**config.mk**
```make
export PLATFORM = asap7
export DESIGN_NAME = pipe_ctrl_seq
export DESIGN_NICKNAME = d
export VERILOG_FILES = /design/src/rtl/pipe_ctrl_pkg.sv /design/src/rtl/pipe_hazard_det.sv /design/src/rtl/pipe_ctrl_seq.sv
export SDC_FILE = /design/constraint.sdc
export NUM_CORES = 1
export LEC_CHECK = 0
export ABC_CLOCK_PERIOD_IN_PS = 1130
export BUFFER_PORTS_ARGS = -buffer_cell BUFx2_ASAP7_75t_R
export CAP_MARGIN = 20
export CORE_ASPECT_RATIO = 1.5
export CORE_MARGIN = 1.2
export CORE_UTILIZATION = 59
export CORNER = WC
export CTS_CLUSTER_DIAMETER = 8
export DETAILED_ROUTE_END_ITERATION = 16
export PLACE_DENSITY = 0.95
export SYNTH_ARGS = -nofsm -noshare
export SYNTH_HDL_FRONTEND = slang
export SYNTH_SLANG_ARGS = --single-unit
export TNS_END_PERCENT = 30
```
**constraint.sdc**
```tcl
# times in ps, capacitances in fF
create_clock -name clk -period 1130 [get_ports clk]
set_input_delay 56.5 -clock clk [delete_from_list [all_inputs] [get_ports clk]]
set_output_delay 56.5 -clock clk [all_outputs]
set_load 1 [all_outputs]
```
**src/rtl/pipe_ctrl_pkg.sv**
```systemverilog
// Shared opcode constants, bubble word and FSM state type for the pipeline control sequencer.
package pipe_ctrl_pkg;

  localparam logic [4:0] OP_HALT  = 5'b11100;
  localparam logic [4:0] OP_STORE = 5'b11110;
  localparam logic [4:0] OP_LOAD  = 5'b11111;

  // Branch and jump are identified by their 3-bit opcode prefix.
  localparam logic [2:0] OP_BRANCH_PFX = 3'b101;
  localparam logic [2:0] OP_JUMP_PFX   = 3'b110;

  localparam logic [15:0] NOP_WORD_DEF = 16'hE800;

  typedef enum logic [1:0] {
    RUN,
    DRAIN,
    HALTED
  } ctrl_state_e;

  function automatic logic is_ctrl_xfer(input logic [4:0] op);
    return (op[4:2] == OP_BRANCH_PFX) || (op[4:2] == OP_JUMP_PFX);
  endfunction

endpackage

```
**src/rtl/pipe_hazard_det.sv**
```systemverilog
// Combinational hazard detection between decode (stage 1) and execute (stage 2):
// load-use dependency and control-transfer kill of the younger stage.
module pipe_hazard_det
  import pipe_ctrl_pkg::*;
(
  input  logic       s1_valid,
  input  logic [2:0] s1_rs,
  input  logic [2:0] s1_rt,
  input  logic       s2_valid,
  input  logic [4:0] s2_op,
  input  logic [2:0] s2_rd,
  output logic       load_use,
  output logic       branch_kill
);

  assign load_use = s2_valid && (s2_op == OP_LOAD) && s1_valid &&
                    ((s1_rs == s2_rd) || (s1_rt == s2_rd));

  assign branch_kill = s2_valid && is_ctrl_xfer(s2_op);

endmodule

```
**src/rtl/pipe_ctrl_seq.sv**
```systemverilog
// Pipeline control sequencer: per-stage word/valid tracking, load-use bubbles, flush,
// halt drain FSM and ExtStall freeze. Define PIPE_CTRL_PERF_EN to add PerfCnt/PerfClr.
module pipe_ctrl_seq
  import pipe_ctrl_pkg::*;
#(
  parameter int            IW       = 16,
  parameter int            STAGES   = 5,
  parameter logic [IW-1:0] NOP_WORD = IW'(NOP_WORD_DEF),
  parameter int            RD_LSB   = 8,
  parameter int            RS_LSB   = 5,
  parameter int            RT_LSB   = 2
) (
  input  logic                 clk,
  input  logic                 rst,
  input  logic [IW-1:0]        InstrIn,
  input  logic                 InstrValid,
  input  logic                 ExtStall,
  input  logic                 Redirect,
  input  logic                 Resume,
  output logic [STAGES*IW-1:0] StageInstr,
  output logic [STAGES-1:0]    StageValid,
  output logic                 FetchStall,
  output logic                 Flush,
  output logic                 Halted,
  output logic                 Draining
`ifdef PIPE_CTRL_PERF_EN
  ,
  input  logic                 PerfClr,
  output logic [95:0]          PerfCnt
`endif
);

  localparam int CW = $clog2(STAGES);

  logic [IW-1:0]     stage_q [STAGES];
  logic [IW-1:0]     stage_d [STAGES];
  logic [STAGES-1:0] valid_q;
  logic [STAGES-1:0] valid_d;
  ctrl_state_e       state_q;
  ctrl_state_e       state_d;
  logic [CW-1:0]     cnt_q;
  logic [CW-1:0]     cnt_d;

  logic load_use;
  logic branch_kill;
  logic freeze;
  logic flush;
  logic lu_stall;
  logic s1_halt;

  pipe_hazard_det u_hazard (
    .s1_valid    (valid_q[0]),
    .s1_rs       (stage_q[0][RS_LSB +: 3]),
    .s1_rt       (stage_q[0][RT_LSB +: 3]),
    .s2_valid    (valid_q[1]),
    .s2_op       (stage_q[1][IW-1 -: 5]),
    .s2_rd       (stage_q[1][RD_LSB +: 3]),
    .load_use    (load_use),
    .branch_kill (branch_kill)
  );

  // HALTED freezes the stages like ExtStall does, so neither flush nor load-use may act then.
  assign freeze   = ExtStall || (state_q == HALTED);
  assign flush    = !freeze && (Redirect || branch_kill);
  assign lu_stall = !freeze && !flush && load_use;
  assign s1_halt  = valid_q[0] && (stage_q[0][IW-1 -: 5] == OP_HALT);

  always_ff @(posedge clk or negedge rst) begin
    if (!rst) begin
      for (int k = 0; k < STAGES; k++) stage_q[k] <= NOP_WORD;
      valid_q <= '0;
      state_q <= RUN;
      cnt_q   <= '0;
    end else begin
      for (int k = 0; k < STAGES; k++) stage_q[k] <= stage_d[k];
      valid_q <= valid_d;
      state_q <= state_d;
      cnt_q   <= cnt_d;
    end
  end

  always_comb begin
    for (int k = 0; k < STAGES; k++) stage_d[k] = stage_q[k];
    valid_d = valid_q;
    if (!freeze) begin
      for (int k = 2; k < STAGES; k++) begin
        stage_d[k] = stage_q[k-1];
        valid_d[k] = valid_q[k-1];
      end
      if (flush || lu_stall) begin
        stage_d[1] = NOP_WORD;
        valid_d[1] = 1'b0;
      end else begin
        stage_d[1] = stage_q[0];
        valid_d[1] = valid_q[0];
      end
      // A flushed fetch word is still captured but marked dead; a load-use holds stage 1.
      if (flush) begin
        stage_d[0] = InstrIn;
        valid_d[0] = 1'b0;
      end else if (!lu_stall) begin
        if (state_q == RUN) begin
          stage_d[0] = InstrIn;
          valid_d[0] = InstrValid;
        end else begin
          stage_d[0] = NOP_WORD;
          valid_d[0] = 1'b0;
        end
      end
    end
  end

  always_comb begin
    state_d = state_q;
    cnt_d   = cnt_q;
    if (!ExtStall) begin
      unique case (state_q)
        RUN: begin
          if (s1_halt && !flush && !lu_stall) begin
            state_d = DRAIN;
            cnt_d   = CW'(STAGES - 1);
          end
        end
        DRAIN: begin
          if (cnt_q <= CW'(1)) begin
            state_d = HALTED;
            cnt_d   = '0;
          end else begin
            cnt_d = cnt_q - CW'(1);
          end
        end
        HALTED: begin
          if (Resume) state_d = RUN;
        end
        default: state_d = RUN;
      endcase
    end
  end

  for (genvar g = 0; g < STAGES; g++) begin : g_flat
    assign StageInstr[g*IW +: IW] = stage_q[g];
  end

  assign StageValid = valid_q;
  assign FetchStall = ExtStall || (state_q != RUN) || lu_stall;
  assign Flush      = flush;
  assign Halted     = (state_q == HALTED);
  assign Draining   = (state_q == DRAIN);

`ifdef PIPE_CTRL_PERF_EN
  logic [31:0] perf_stall_q;
  logic [31:0] perf_flush_q;
  logic [31:0] perf_ext_q;

  // Event counters saturate at all-ones rather than wrapping.
  always_ff @(posedge clk or negedge rst) begin
    if (!rst) begin
      perf_stall_q <= '0;
      perf_flush_q <= '0;
      perf_ext_q   <= '0;
    end else if (PerfClr) begin
      perf_stall_q <= '0;
      perf_flush_q <= '0;
      perf_ext_q   <= '0;
    end else begin
      if (lu_stall && (perf_stall_q != '1)) perf_stall_q <= perf_stall_q + 32'd1;
      if (flush && (perf_flush_q != '1))    perf_flush_q <= perf_flush_q + 32'd1;
      if (ExtStall && (perf_ext_q != '1))   perf_ext_q   <= perf_ext_q + 32'd1;
    end
  end

  assign PerfCnt = {perf_ext_q, perf_flush_q, perf_stall_q};
`endif

endmodule

```
==> flow_summary_export.csv, run 1 <==
group,metric,value,unit
status,outcome,"completed",
grt,m4_usage,0.0364,
power_and_ir_drop,finalPower,0.000210,W
sta,layout_min_cycle_time,590,ps
drt,vias,4360,
layout,mostFrequentLayoutCells,"116 x BUFx2, 95 x INVx1, 90 x DFFASRHQNx1, 90 x TIEHIx1",
hold_path,hp-class,"input pin to register",
drt,drt-wirelength-per-cell,1.81,um
drt,first_pass_iters,4,
sta,rsz0062_at_grt,"false",
sta,finalCritPeriodShare,0.522,
setup_path,r2r-end,"StageInstr[6]",
place,io_buffers,110,
clock_tree,cts_setup_buffers,0,
sta,hold_viol,0,
clock_tree,clk_pin_slew,39,ps
drt,drtAntennaViolNets,0,
yosys,synth.distinct_cells,28,
drt,drtIter0Drc,164,
floorplan,die_y,14.9,um
grt,grt_busiest_layer,"M3",
setup_path,critPathCaptureType,"output port",
yosys,synth_warnings,1,
sta,setup_viol,0,
drt,vias_per_cell,6.22,
sta,finalMaxSlewViolations,0,
setup_path,rrSetupSlack,595,ps
floorplan,ioPinCount,111,
floorplan,die_x,10.7,um
power_and_ir_drop,p_per_area,2780,mW/mm2
yosys,synth_cells,424,
grt,grt_use_m2,0.187,
grt,grt_pass1_vias,4018,
floorplan,die_area,160,um2
setup_path,cpLargestDelayFamily,"buffers and inverters",
setup_path,crit_required,1074,ps
layout,final_util,0.753,
clock_tree,h-tree-depth,3,
setup_path,max_stage_delay,129,ps
hold_path,min_to,"StageInstr[9]",
hold_path,hold_start,"InstrIn[9]",
setup_path,crit_path_cell_trace,"INVx2, OA21x2, BUFx6f, AND2x2, AO21x1, BUFx2",
yosys,synth.yosys.seq_area_share,0.557,
hold_path,whs_path_depth,3,
sta,tightest_slew,309,ps
setup_path,path_max_fanout,109,
floorplan,rows,45,
layout,num-nets-final,629,
place,dp_hpwl,944,um
clock_tree,cts.path.max_buffers,2,
clock_tree,clock_latency,94,ps
setup_path,critPathSlowestCell,"DFFASRHQNx1",
clock_tree,cts_buffers,9,
place,placed_cells,680,
setup_path,critPathLaunchType,"register",
layout,fin_cells,701,
clock_tree,clockRootBuffer,"BUFx4",
drt,routed_wl,1.27,mm
layout,syn_to_final_growth,23.4,%
layout,drive_gt1_frac,0.340,
flow_run,drv_cap,0,
clock_tree,clock-sinks,90,
power_and_ir_drop,total_leakage_power,652,nW
grt,grt_pass1_wl,1.95,mm
grt,grt-ovfl-total,0,
sta,setup_slack,540,ps
grt,grt_usage,0.0957,
yosys,syn_area_per_cell,0.145,um2
sta,tns,0,ps
setup_path,worst_r2r_path_depth,7,
setup_path,crit_type,"register to output port",
clock_tree,cts_tree,"done",
clock_tree,ctsHoldBuffers,1,
grt,grt_max_degree,110,
grt,grt_util_m3,0.212,
sta,clock_skew,7.07,ps
yosys,syn_area,61.3,um2
power_and_ir_drop,vdd_ir_drop_max,0.000787,V
sta,fmax,1700,MHz
clock_tree,post_cts_resized,0,
setup_path,arrival,533,ps
layout,n_antenna_cell,0,
floorplan,core_area,100,um2
layout,final_common_cell,"BUFx2",
floorplan,initial_core_util,0.610,
layout,fill_cells,489,
yosys,synth_seq_cells,90,
sta,relSlewSlack,0.0352,
drt,drc_errors,0,
setup_path,worst_r2r_startpoint,"state_q[0]",
place,pre_cts_ws,584,ps
setup_path,cp_num_buf_inv,3,
place,place_congestion,0.546,
[per-layer routing]
| metal | wire length [um] | up-vias | part of all wire |
|---|---|---|---|
| M7 | 0 | - | 0 |
| M6 | 0 | 0 | 0 |
| M5 | 37 | 0 | 0.029 |
| M4 | 173 | 57 | 0.14 |
| M3 | 699 | 373 | 0.55 |
| M2 | 361 | 2338 | 0.28 |
| M1 | - | 1592 | - |
[cells by family (layout without fill, tap and decap cells)]
kind of cell           after synthesis  after routing  share of synthesized area
AO/OA/AOI/OAI                      106            106                      0.181
XOR/XNOR                             7              7                     0.0183
buffers and inverters              131            229                      0.114
flip-flops                          90             90                      0.557
other                                1             90                   0.000714
AND/OR/NAND/NOR                     89             89                      0.130
[sequential cells by signal, summed over array words and instances (netlist names)]
register    flops
state_q         2
cnt_q           3
StageValid      5
StageInstr     80
[worst max-delay path by stage]
stage | slack (ps) | depth (start not counted) | end | start
3_3_place_gp | 601 | 7 | StageInstr[12] | state_q[0]
5_1_grt | 508 | 6 | FetchStall | state_q[0]
2_1_floorplan | 696 | 6 | StageInstr[10] | StageValid[1]
3_5_place_dp | 584 | 7 | StageInstr[4] | state_q[0]
6_report | 540 | 6 | FetchStall | state_q[0]
4_1_cts | 522 | 6 | FetchStall | state_q[0]
[final cells by class]
class	instances	area (um2)	share of cell area
clock inverters	1	0.0729	0.000964
clock buffers	14	1.65	0.0218
tie cells	90	3.94	0.0521
flip-flops and latches	90	34.1	0.451
well taps	90	2.62	0.0347
multi-input cells	202	20.1	0.266
inverters	96	4.21	0.0557
repair buffers	118	8.85	0.117
[worst min-delay path, delay by kind of cell]
| kind | cells | cell delay, ps |
|---|---|---|
| buffers and inverters | 1 | 23 |
| and+or+nand+nor | 1 | 21 |
| AOI/OAI and AO/OA | 1 | 26 |
[per-stage QoR]
stage | hold WS, ps | cell area (um2)
floorplan | 13.7 | 65.2
global placement | 84.2 | 73.3
detailed placement | 86.1 | 73.3
CTS | 1.00 | 75.1
global route | -1.27 | 75.6
finish | 4.54 | 75.6
[cell usage after synthesis]
library cell  count  area [um2]
AND5x1            1       0.117
OR2x2             1      0.0875
BUFx3             5       0.437
AND4x1            1       0.102
AO221x1           1       0.146
OR5x1             1       0.117
OA21x2           52        5.31
OAI21x1           1       0.117
TIEHIx1           1      0.0437
DFFASRHQNx1      90        34.1
BUFx6f            2       0.292
AOI22x1           1       0.146
INVx1            95        4.16
AND2x4            1       0.146
OR4x1             2       0.204
XOR2x2            7        1.12
AO21x2            3       0.306
AO32x1           14        1.63
BUFx2            28        2.04
AND3x1           17        1.49
OA22x2            4       0.583
AOI21x1           7       0.816
NAND2x1          52        4.55
OR3x1             4       0.350
AO21x1           23        2.01
INVx2             1      0.0583
NOR2x1            3       0.262
AND2x2            6       0.525
[power breakdown]
| group | switching [W] | internal, W |
|---|---|---|
| clock network | 0.0000225 | 0.0000210 |
| registers | 0.0000101 | 0.0000846 |
| logic | 0.0000347 | 0.0000363 |
| total | 0.0000673 | 0.000142 |
No activity file was read; power rests on OpenSTA's default activity.
==> run 2: changes to the inputs <==
--- a/config.mk
+++ b/config.mk
@@ -5,16 +5,17 @@
 export SDC_FILE = /design/constraint.sdc
 export NUM_CORES = 1
 export LEC_CHECK = 0
-export ABC_CLOCK_PERIOD_IN_PS = 1130
+export ABC_AREA = 1
+export ABC_CLOCK_PERIOD_IN_PS = 515
 export BUFFER_PORTS_ARGS = -buffer_cell BUFx2_ASAP7_75t_R
 export CAP_MARGIN = 20
 export CORE_ASPECT_RATIO = 1.5
 export CORE_MARGIN = 1.2
-export CORE_UTILIZATION = 59
+export CORE_UTILIZATION = 50
 export CORNER = WC
 export CTS_CLUSTER_DIAMETER = 8
 export DETAILED_ROUTE_END_ITERATION = 16
-export PLACE_DENSITY = 0.95
+export PLACE_DENSITY = 0.89
 export SYNTH_ARGS = -nofsm -noshare
 export SYNTH_HDL_FRONTEND = slang
 export SYNTH_SLANG_ARGS = --single-unit
==> constraint.sdc (replaced) <==
# times in ps, capacitances in fF
create_clock -name clk -period 515 [get_ports clk]
set_input_delay 25.75 -clock clk [delete_from_list [all_inputs] [get_ports clk]]
set_output_delay 25.75 -clock clk [all_outputs]
set_load 1 [all_outputs]
==> run 2 against run 1 <==
Compared with the run above: worst setup slack got worse by 520 ps; hold slack lost 0.056 ps; highest routed layer unchanged; critical endpoint unchanged; synthesized cell count rose by 5.4%; first-iteration DRC count fell by 24%.
==> flow_summary_export.csv, run 2 <==
group,metric,value,unit
grt,grt_usage,0.0812,
layout,num-nets-final,695,
yosys,synth_area_leaders,"DFFASRHQNx1 53%, NOR2x1 11%, AO21x1 8.5%, INVx1 6.8%, OAI22x1 3.2%",
sta,rsz0062_at_grt,"false",
yosys,ys_top_cells_by_count,"100 x INVx1, 90 x DFFASRHQNx1, 77 x NOR2x1",
layout,fill_cells,661,
power_and_ir_drop,total_leakage_power,769,nW
floorplan,ioPinCount,111,
setup_path,arrival,473,ps
grt,grt-ovfl-total,0,
place,pre_cts_ws,18.6,ps
sta,layout_min_cycle_time,498,ps
yosys,syn_area_per_cell,0.143,um2
drt,routed_wl,1.24,mm
layout,multiInputGateArea,23.5,um2
sta,relSlewSlack,0.458,
setup_path,crit_type,"register to output port",
power_and_ir_drop,p_seq_frac,0.407,
status,outcome,"completed",
setup_path,r2r-end,"StageInstr[38]",
clock_tree,cts_buffers,9,
yosys,synth_top_cell_by_area,"DFFASRHQNx1",
layout,fin_cells,778,
yosys,syn_area,64.1,um2
drt,drtIter0Drc,124,
grt,grt_pass1_wl,2.02,mm
layout,seq_area,34.1,um2
power_and_ir_drop,p_per_area,9170,mW/mm2
setup_path,crit_start,"StageInstr[2]",
setup_path,path_max_fanout,4,
drt,vias,4373,
floorplan,die_x,11.6,um
drt,first_pass_iters,4,
clock_tree,clk_pin_slew,42,ps
sta,setup_viol,0,
grt,grt_pass1_vias,4279,
yosys,synth.most_common_cell,"INVx1",
setup_path,crit_top_cell,"NOR2x1",
power_and_ir_drop,power_frac_comb,0.466,
yosys,synth_top_area_share,0.532,
sta,fmax,2010,MHz
yosys,synth_seq_cells,90,
hold_path,whs_path_depth,4,
setup_path,worst_r2r_path_depth,6,
clock_tree,h-tree-depth,3,
sta,clock_skew,7.21,ps
drt,vias_per_cell,5.62,
sta,setup_slack,16.7,ps
clock_tree,clock-sinks,90,
sta,tns,0,ps
power_and_ir_drop,p_int,0.000448,W
setup_path,critPathCapture,"FetchStall",
clock_tree,clockRootBuffer,"BUFx4",
sta,hold_viol,0,
floorplan,rows,50,
drt,drtAntennaViolNets,0,
grt,grt_max_degree,65,
sta,finalCritPeriodShare,0.968,
clock_tree,cts_setup_buffers,0,
yosys,synth.distinct_cells,25,
power_and_ir_drop,vdd_ir_drop_max,0.00286,V
setup_path,max_stage_delay,126,ps
setup_path,crit_path_cell_trace,"XOR2x2, NOR3x1, NOR2x1, NOR2x1, OR3x1, BUFx2",
drt,drc_errors,0,
sta,finalMaxSlewViolations,0,
yosys,synth.yosys.seq_area_share,0.532,
floorplan,core_area,124,um2
layout,syn_to_final_growth,27.4,%
sta,tightest_slew,174,ps
floorplan,initial_core_util,0.518,
clock_tree,cts.path.max_buffers,2,
setup_path,critPathSlowestCell,"DFFASRHQNx1",
floorplan,die_y,16.3,um
setup_path,critPathLaunchType,"register",
layout,drive_gt1_frac,0.295,
layout,largest_reg_flops,80,
clock_tree,clock_latency,95,ps
yosys,synth_ff_type,"DFFASRHQNx1",
setup_path,crit_required,489,ps
setup_path,worst_r2r_startpoint,"state_q[1]",
clock_tree,cts_tree,"done",
floorplan,die_area,190,um2
place,placed_cells,735,
yosys,synth_warnings,1,
place,place_congestion,0.548,
power_and_ir_drop,switchingPower,0.000301,W
yosys,async_flop_share,1.00,
layout,final_common_cell,"BUFx2",
layout,n_antenna_cell,0,
place,dp_hpwl,945,um
setup_path,rrSetupSlack,23,ps
power_and_ir_drop,p_sw_frac,0.401,
hold_path,hp-class,"input pin to register",
place,io_buffers,110,
setup_path,critPathCaptureType,"output port",
drt,drt-wirelength-per-cell,1.60,um
yosys,synth_cells,447,
layout,final_util,0.660,
power_and_ir_drop,p_clk_frac,0.127,
hold_path,hold_start,"Resume",
flow_run,drv_cap,0,
layout,mostFrequentLayoutCells,"142 x BUFx2, 99 x INVx1, 90 x DFFASRHQNx1, 90 x TIEHIx1, 77 x NOR2x1",
-- run 2: cell count changes after synthesis, sizes merged, moves of 3 or more --
cell   delta
AND2     +10
AND3     -17
AO21     +36
AO32     -14
AOI22     +3
BUF      -14
INV       +7
NAND2    -41
NAND3     +6
NOR2     +76
OA21     -49
OA22      -4
OAI21    +16
OAI22    +14
-- run 2: logic make-up after synthesis --
kind of cell	after synthesis	share of synthesized area
compound gates	106	0.172
xor+xnor	9	0.0225
other cells	1	0.000682
flops	90	0.532
buf+inv	124	0.100
simple gates	117	0.172
-- run 2: layer usage --
| layer | track usage | wire length [um] | vias up |
|---|---|---|---|
| M1 | - | - | 1715 |
| M2 | 0.171 | 423 | 2356 |
| M3 | 0.169 | 644 | 238 |
| M4 | 0.0280 | 120 | 64 |
| M5 | 0.0281 | 53 | 0 |
| M6 | 0 | 0 | 0 |
| M7 | 0 | 0 | - |
-- run 2: layout make-up --
type                       count  share of cell area
sequential                    90               0.417
multi-input combinational    232               0.288
timing repair buffer         147               0.134
inverter                     103              0.0564
tie                           90              0.0482
tap                          100              0.0357
clock buffer                  10              0.0137
clock inverter                 6             0.00714
-- run 2: power groups by stage --
stage                     clock network (W)  registers [W]  logic, W
final                             0.0000953       0.000305  0.000350
after global routing               0.000100       0.000311  0.000371
after CTS                         0.0000961       0.000306  0.000353
after detailed placement                  0       0.000310  0.000349
after global placement                    0       0.000308  0.000342
after floorplan                           0       0.000302  0.000250
-- run 2: worst min-delay path by stage --
stage / end
after global routing: state_q[0]
after detailed placement: StageInstr[11]
after floorplan: StageInstr[11]
final: state_q[0]
after CTS: state_q[0]
after global placement: StageInstr[14]
-- run 2: through the flow --
step | hold WS [ps] | total power (W) | instance area, um2
floorplan | -17.1 | 0.000552 | 68.0
global placement | 64.3 | 0.000650 | 78.0
detailed placement | 64.2 | 0.000659 | 78.0
CTS | 1.21 | 0.000755 | 81.7
global route | 1.43 | 0.000783 | 81.7
finish | 4.49 | 0.000750 | 81.7
-- run 2: critical path: cells and delay by family, from the launching register on --
| family | cells | cell delay [ps] |
|---|---|---|
| flip-flops | 1 | 126 |
| buffers and inverters | 1 | 33 |
| AND/OR/NAND/NOR | 4 | 146 |
| XOR/XNOR | 1 | 72 |
-- run 2: timing repair --
item	4_1_cts	5_1_grt
hold buffers	27	0
setup endpoints to repair	0	13
endpoints found under the hold margin	66	0
gates resized for setup	0	1
==> run 3: changes to the inputs <==
--- a/config.mk
+++ b/config.mk
@@ -9,13 +9,15 @@
 export ABC_CLOCK_PERIOD_IN_PS = 515
 export BUFFER_PORTS_ARGS = -buffer_cell BUFx2_ASAP7_75t_R
 export CAP_MARGIN = 20
+export CELL_PAD_IN_SITES_DETAIL_PLACEMENT = 1
+export CELL_PAD_IN_SITES_GLOBAL_PLACEMENT = 2
 export CORE_ASPECT_RATIO = 1.5
 export CORE_MARGIN = 1.2
-export CORE_UTILIZATION = 50
+export CORE_UTILIZATION = 33
 export CORNER = WC
 export CTS_CLUSTER_DIAMETER = 8
 export DETAILED_ROUTE_END_ITERATION = 16
-export PLACE_DENSITY = 0.89
+export PLACE_DENSITY = 0.9
 export SYNTH_ARGS = -nofsm -noshare
 export SYNTH_HDL_FRONTEND = slang
 export SYNTH_SLANG_ARGS = --single-unit
==> run 3 against run 2 <==
Compared with the run above: die area rose by 42%; utilization fell by 21 points; flip-flop and latch count did not move; sequential power fell by 1%; non-clock buffer count rose by 30; critical endpoint unchanged; largest cell class unchanged.
==> flow_summary_export.csv, run 3 (same netlist as run 2, synthesis figures left out) <==
group,metric,value,unit
layout,drive_gt1_frac,0.323,
sta,fin_hold_ws,3.59,ps
floorplan,die_x,13.8,um
grt,m4_usage,0.0211,
layout,fin_cells,832,
power_and_ir_drop,p_sw_frac,0.393,
clock_tree,cts.path.max_buffers,2,
place,dp_hpwl,1.07,mm
power_and_ir_drop,p_per_area,9250,mW/mm2
drt,first_pass_iters,3,
layout,largest_reg_flops,80,
layout,final_common_cell,"BUFx2",
floorplan,die_y,19.5,um
grt,grt_use_m2,0.135,
drt,vias,4481,
layout,syn_to_final_growth,32.2,%
place,io_buffers,110,
setup_path,crit_path_cell_trace,"XOR2x2, NOR3x1, NOR2x1, NOR2x1, OR3x1, BUFx2",
sta,fmax,2030,MHz
grt,grt_util_m3,0.144,
power_and_ir_drop,power_frac_comb,0.485,
layout,design_area,84.8,um2
hold_path,hp-class,"input pin to asynchronous set/reset pin",
setup_path,critPathCaptureType,"output port",
setup_path,worst_r2r_startpoint,"state_q[1]",
layout,seq_area,34.1,um2
place,place_congestion,0.519,
clock_tree,clock-sinks,90,
setup_path,path_max_fanout,4,
power_and_ir_drop,p_int,0.000475,W
clock_tree,cts_tree,"done",
sta,tightest_slew,201,ps
setup_path,crit_type,"register to output port",
floorplan,die_area,268,um2
clock_tree,h-tree-depth,3,
setup_path,crit_required,489,ps
sta,layout_min_cycle_time,493,ps
grt,grt_busiest_layer,"M3",
power_and_ir_drop,switchingPower,0.000308,W
sta,finalMaxSlewViolations,0,
power_and_ir_drop,p_clk_frac,0.131,
drt,drtIter0Drc,77,
grt,grt_pass1_vias,4544,
clock_tree,clk_pin_slew,42,ps
layout,fill_cells,1279,
sta,setup_viol,0,
grt,grt_usage,0.0663,
setup_path,crit_start,"StageInstr[26]",
clock_tree,cts_buffers,9,
layout,mostFrequentLayoutCells,"171 x BUFx2, 100 x INVx1, 90 x DFFASRHQNx1, 90 x TIEHIx1, 77 x NOR2x1",
clock_tree,clock_latency,97,ps
sta,hold_viol,0,
sta,finalCritPeriodShare,0.957,
setup_path,critPathLaunchType,"register",
setup_path,rrSetupSlack,28,ps
floorplan,ioPinCount,111,
grt,grt-ovfl-total,0,
floorplan,rows,62,
setup_path,max_stage_delay,120,ps
floorplan,core_area,190,um2
power_and_ir_drop,total_leakage_power,807,nW
layout,n_antenna_cell,0,
power_and_ir_drop,finalPower,0.000784,W
sta,relSlewSlack,0.371,
power_and_ir_drop,p_seq_frac,0.384,
layout,final_util,0.447,
setup_path,worst_r2r_path_depth,9,
sta,clock_skew,7.55,ps
clock_tree,clockRootBuffer,"BUFx4",
drt,drt-wirelength-per-cell,1.73,um
setup_path,critPathSlowestCell,"DFFASRHQNx1",
place,placed_area,78.6,um2
grt,grt_max_degree,62,
drt,drtAntennaViolNets,0,
power_and_ir_drop,vdd_ir_drop_max,0.00236,V
setup_path,crit_top_cell,"NOR2x1",
drt,routed_wl,1.44,mm
drt,vias_per_cell,5.39,
setup_path,arrival,467,ps
setup_path,r2r-end,"cnt_q[1]",
status,outcome,"completed",
grt,grt_pass1_wl,2.32,mm
flow_run,drv_cap,0,
layout,multiInputGateArea,23.5,um2
floorplan,initial_core_util,0.338,
drt,drc_errors,0,
layout,num-nets-final,725,
place,placed_cells,758,
==> run 3: worst max-delay path: cells and delay by family, from the launching register on <==
kind | cells | cell delay (ps)
XOR/XNOR | 1 | 69
flip-flops | 1 | 120
buffers and inverters | 1 | 33
AND/OR/NAND/NOR | 4 | 147
==> run 3: timing repair <==
item	4_1_cts	5_1_grt
hold buffers	27	2
gates resized for setup	0	0
setup buffers	3	26
pin swaps	0	4
endpoints found under the hold margin	65	2
endpoints found under the setup margin	2	3
==> run 3: power by group through the flow <==
stage	sequential [W]	clock, W	combinational (W)
after floorplan	0.000302	0	0.000250
after global placement	0.000310	0	0.000345
after detailed placement	0.000311	0	0.000352
after CTS	0.000307	0.000105	0.000359
after global routing	0.000307	0.000110	0.000407
final	0.000301	0.000103	0.000380
==> run 3: routing by layer <==
layer	part of all wire	routed length [um]
M4	0.063	91
M2	0.38	543
M3	0.53	759
M7	0	0
M6	0	0
M5	0.033	47
==> run 3: how the worst max path moves through the flow <==
stage	end	slack, ps	depth (start not counted)
after floorplan	StageValid[1]	26	12
after global placement	StageInstr[29]	23	10
after detailed placement	StageInstr[29]	8	10
after CTS	FetchStall	5	6
after global routing	FetchStall	-4	6
final	FetchStall	22	6
==> run 3: through the flow <==
stage | setup TNS (ps) | setup WS [ps]
after CTS | 0 | 5.30
final | 0 | 21.9
after floorplan | 0 | 25.5
after global placement | 0 | 23.3
after detailed placement | 0 | 7.66
after global routing | -4.29 | -4.29
==> run 3: cell type report <==
class	instances	area share
sequential	90	0.402
multi-input combinational	232	0.278
timing repair buffer	177	0.155
inverter	103	0.0542
tie	90	0.0464
tap	124	0.0426
clock buffer	12	0.0177
clock inverter	4	0.00447
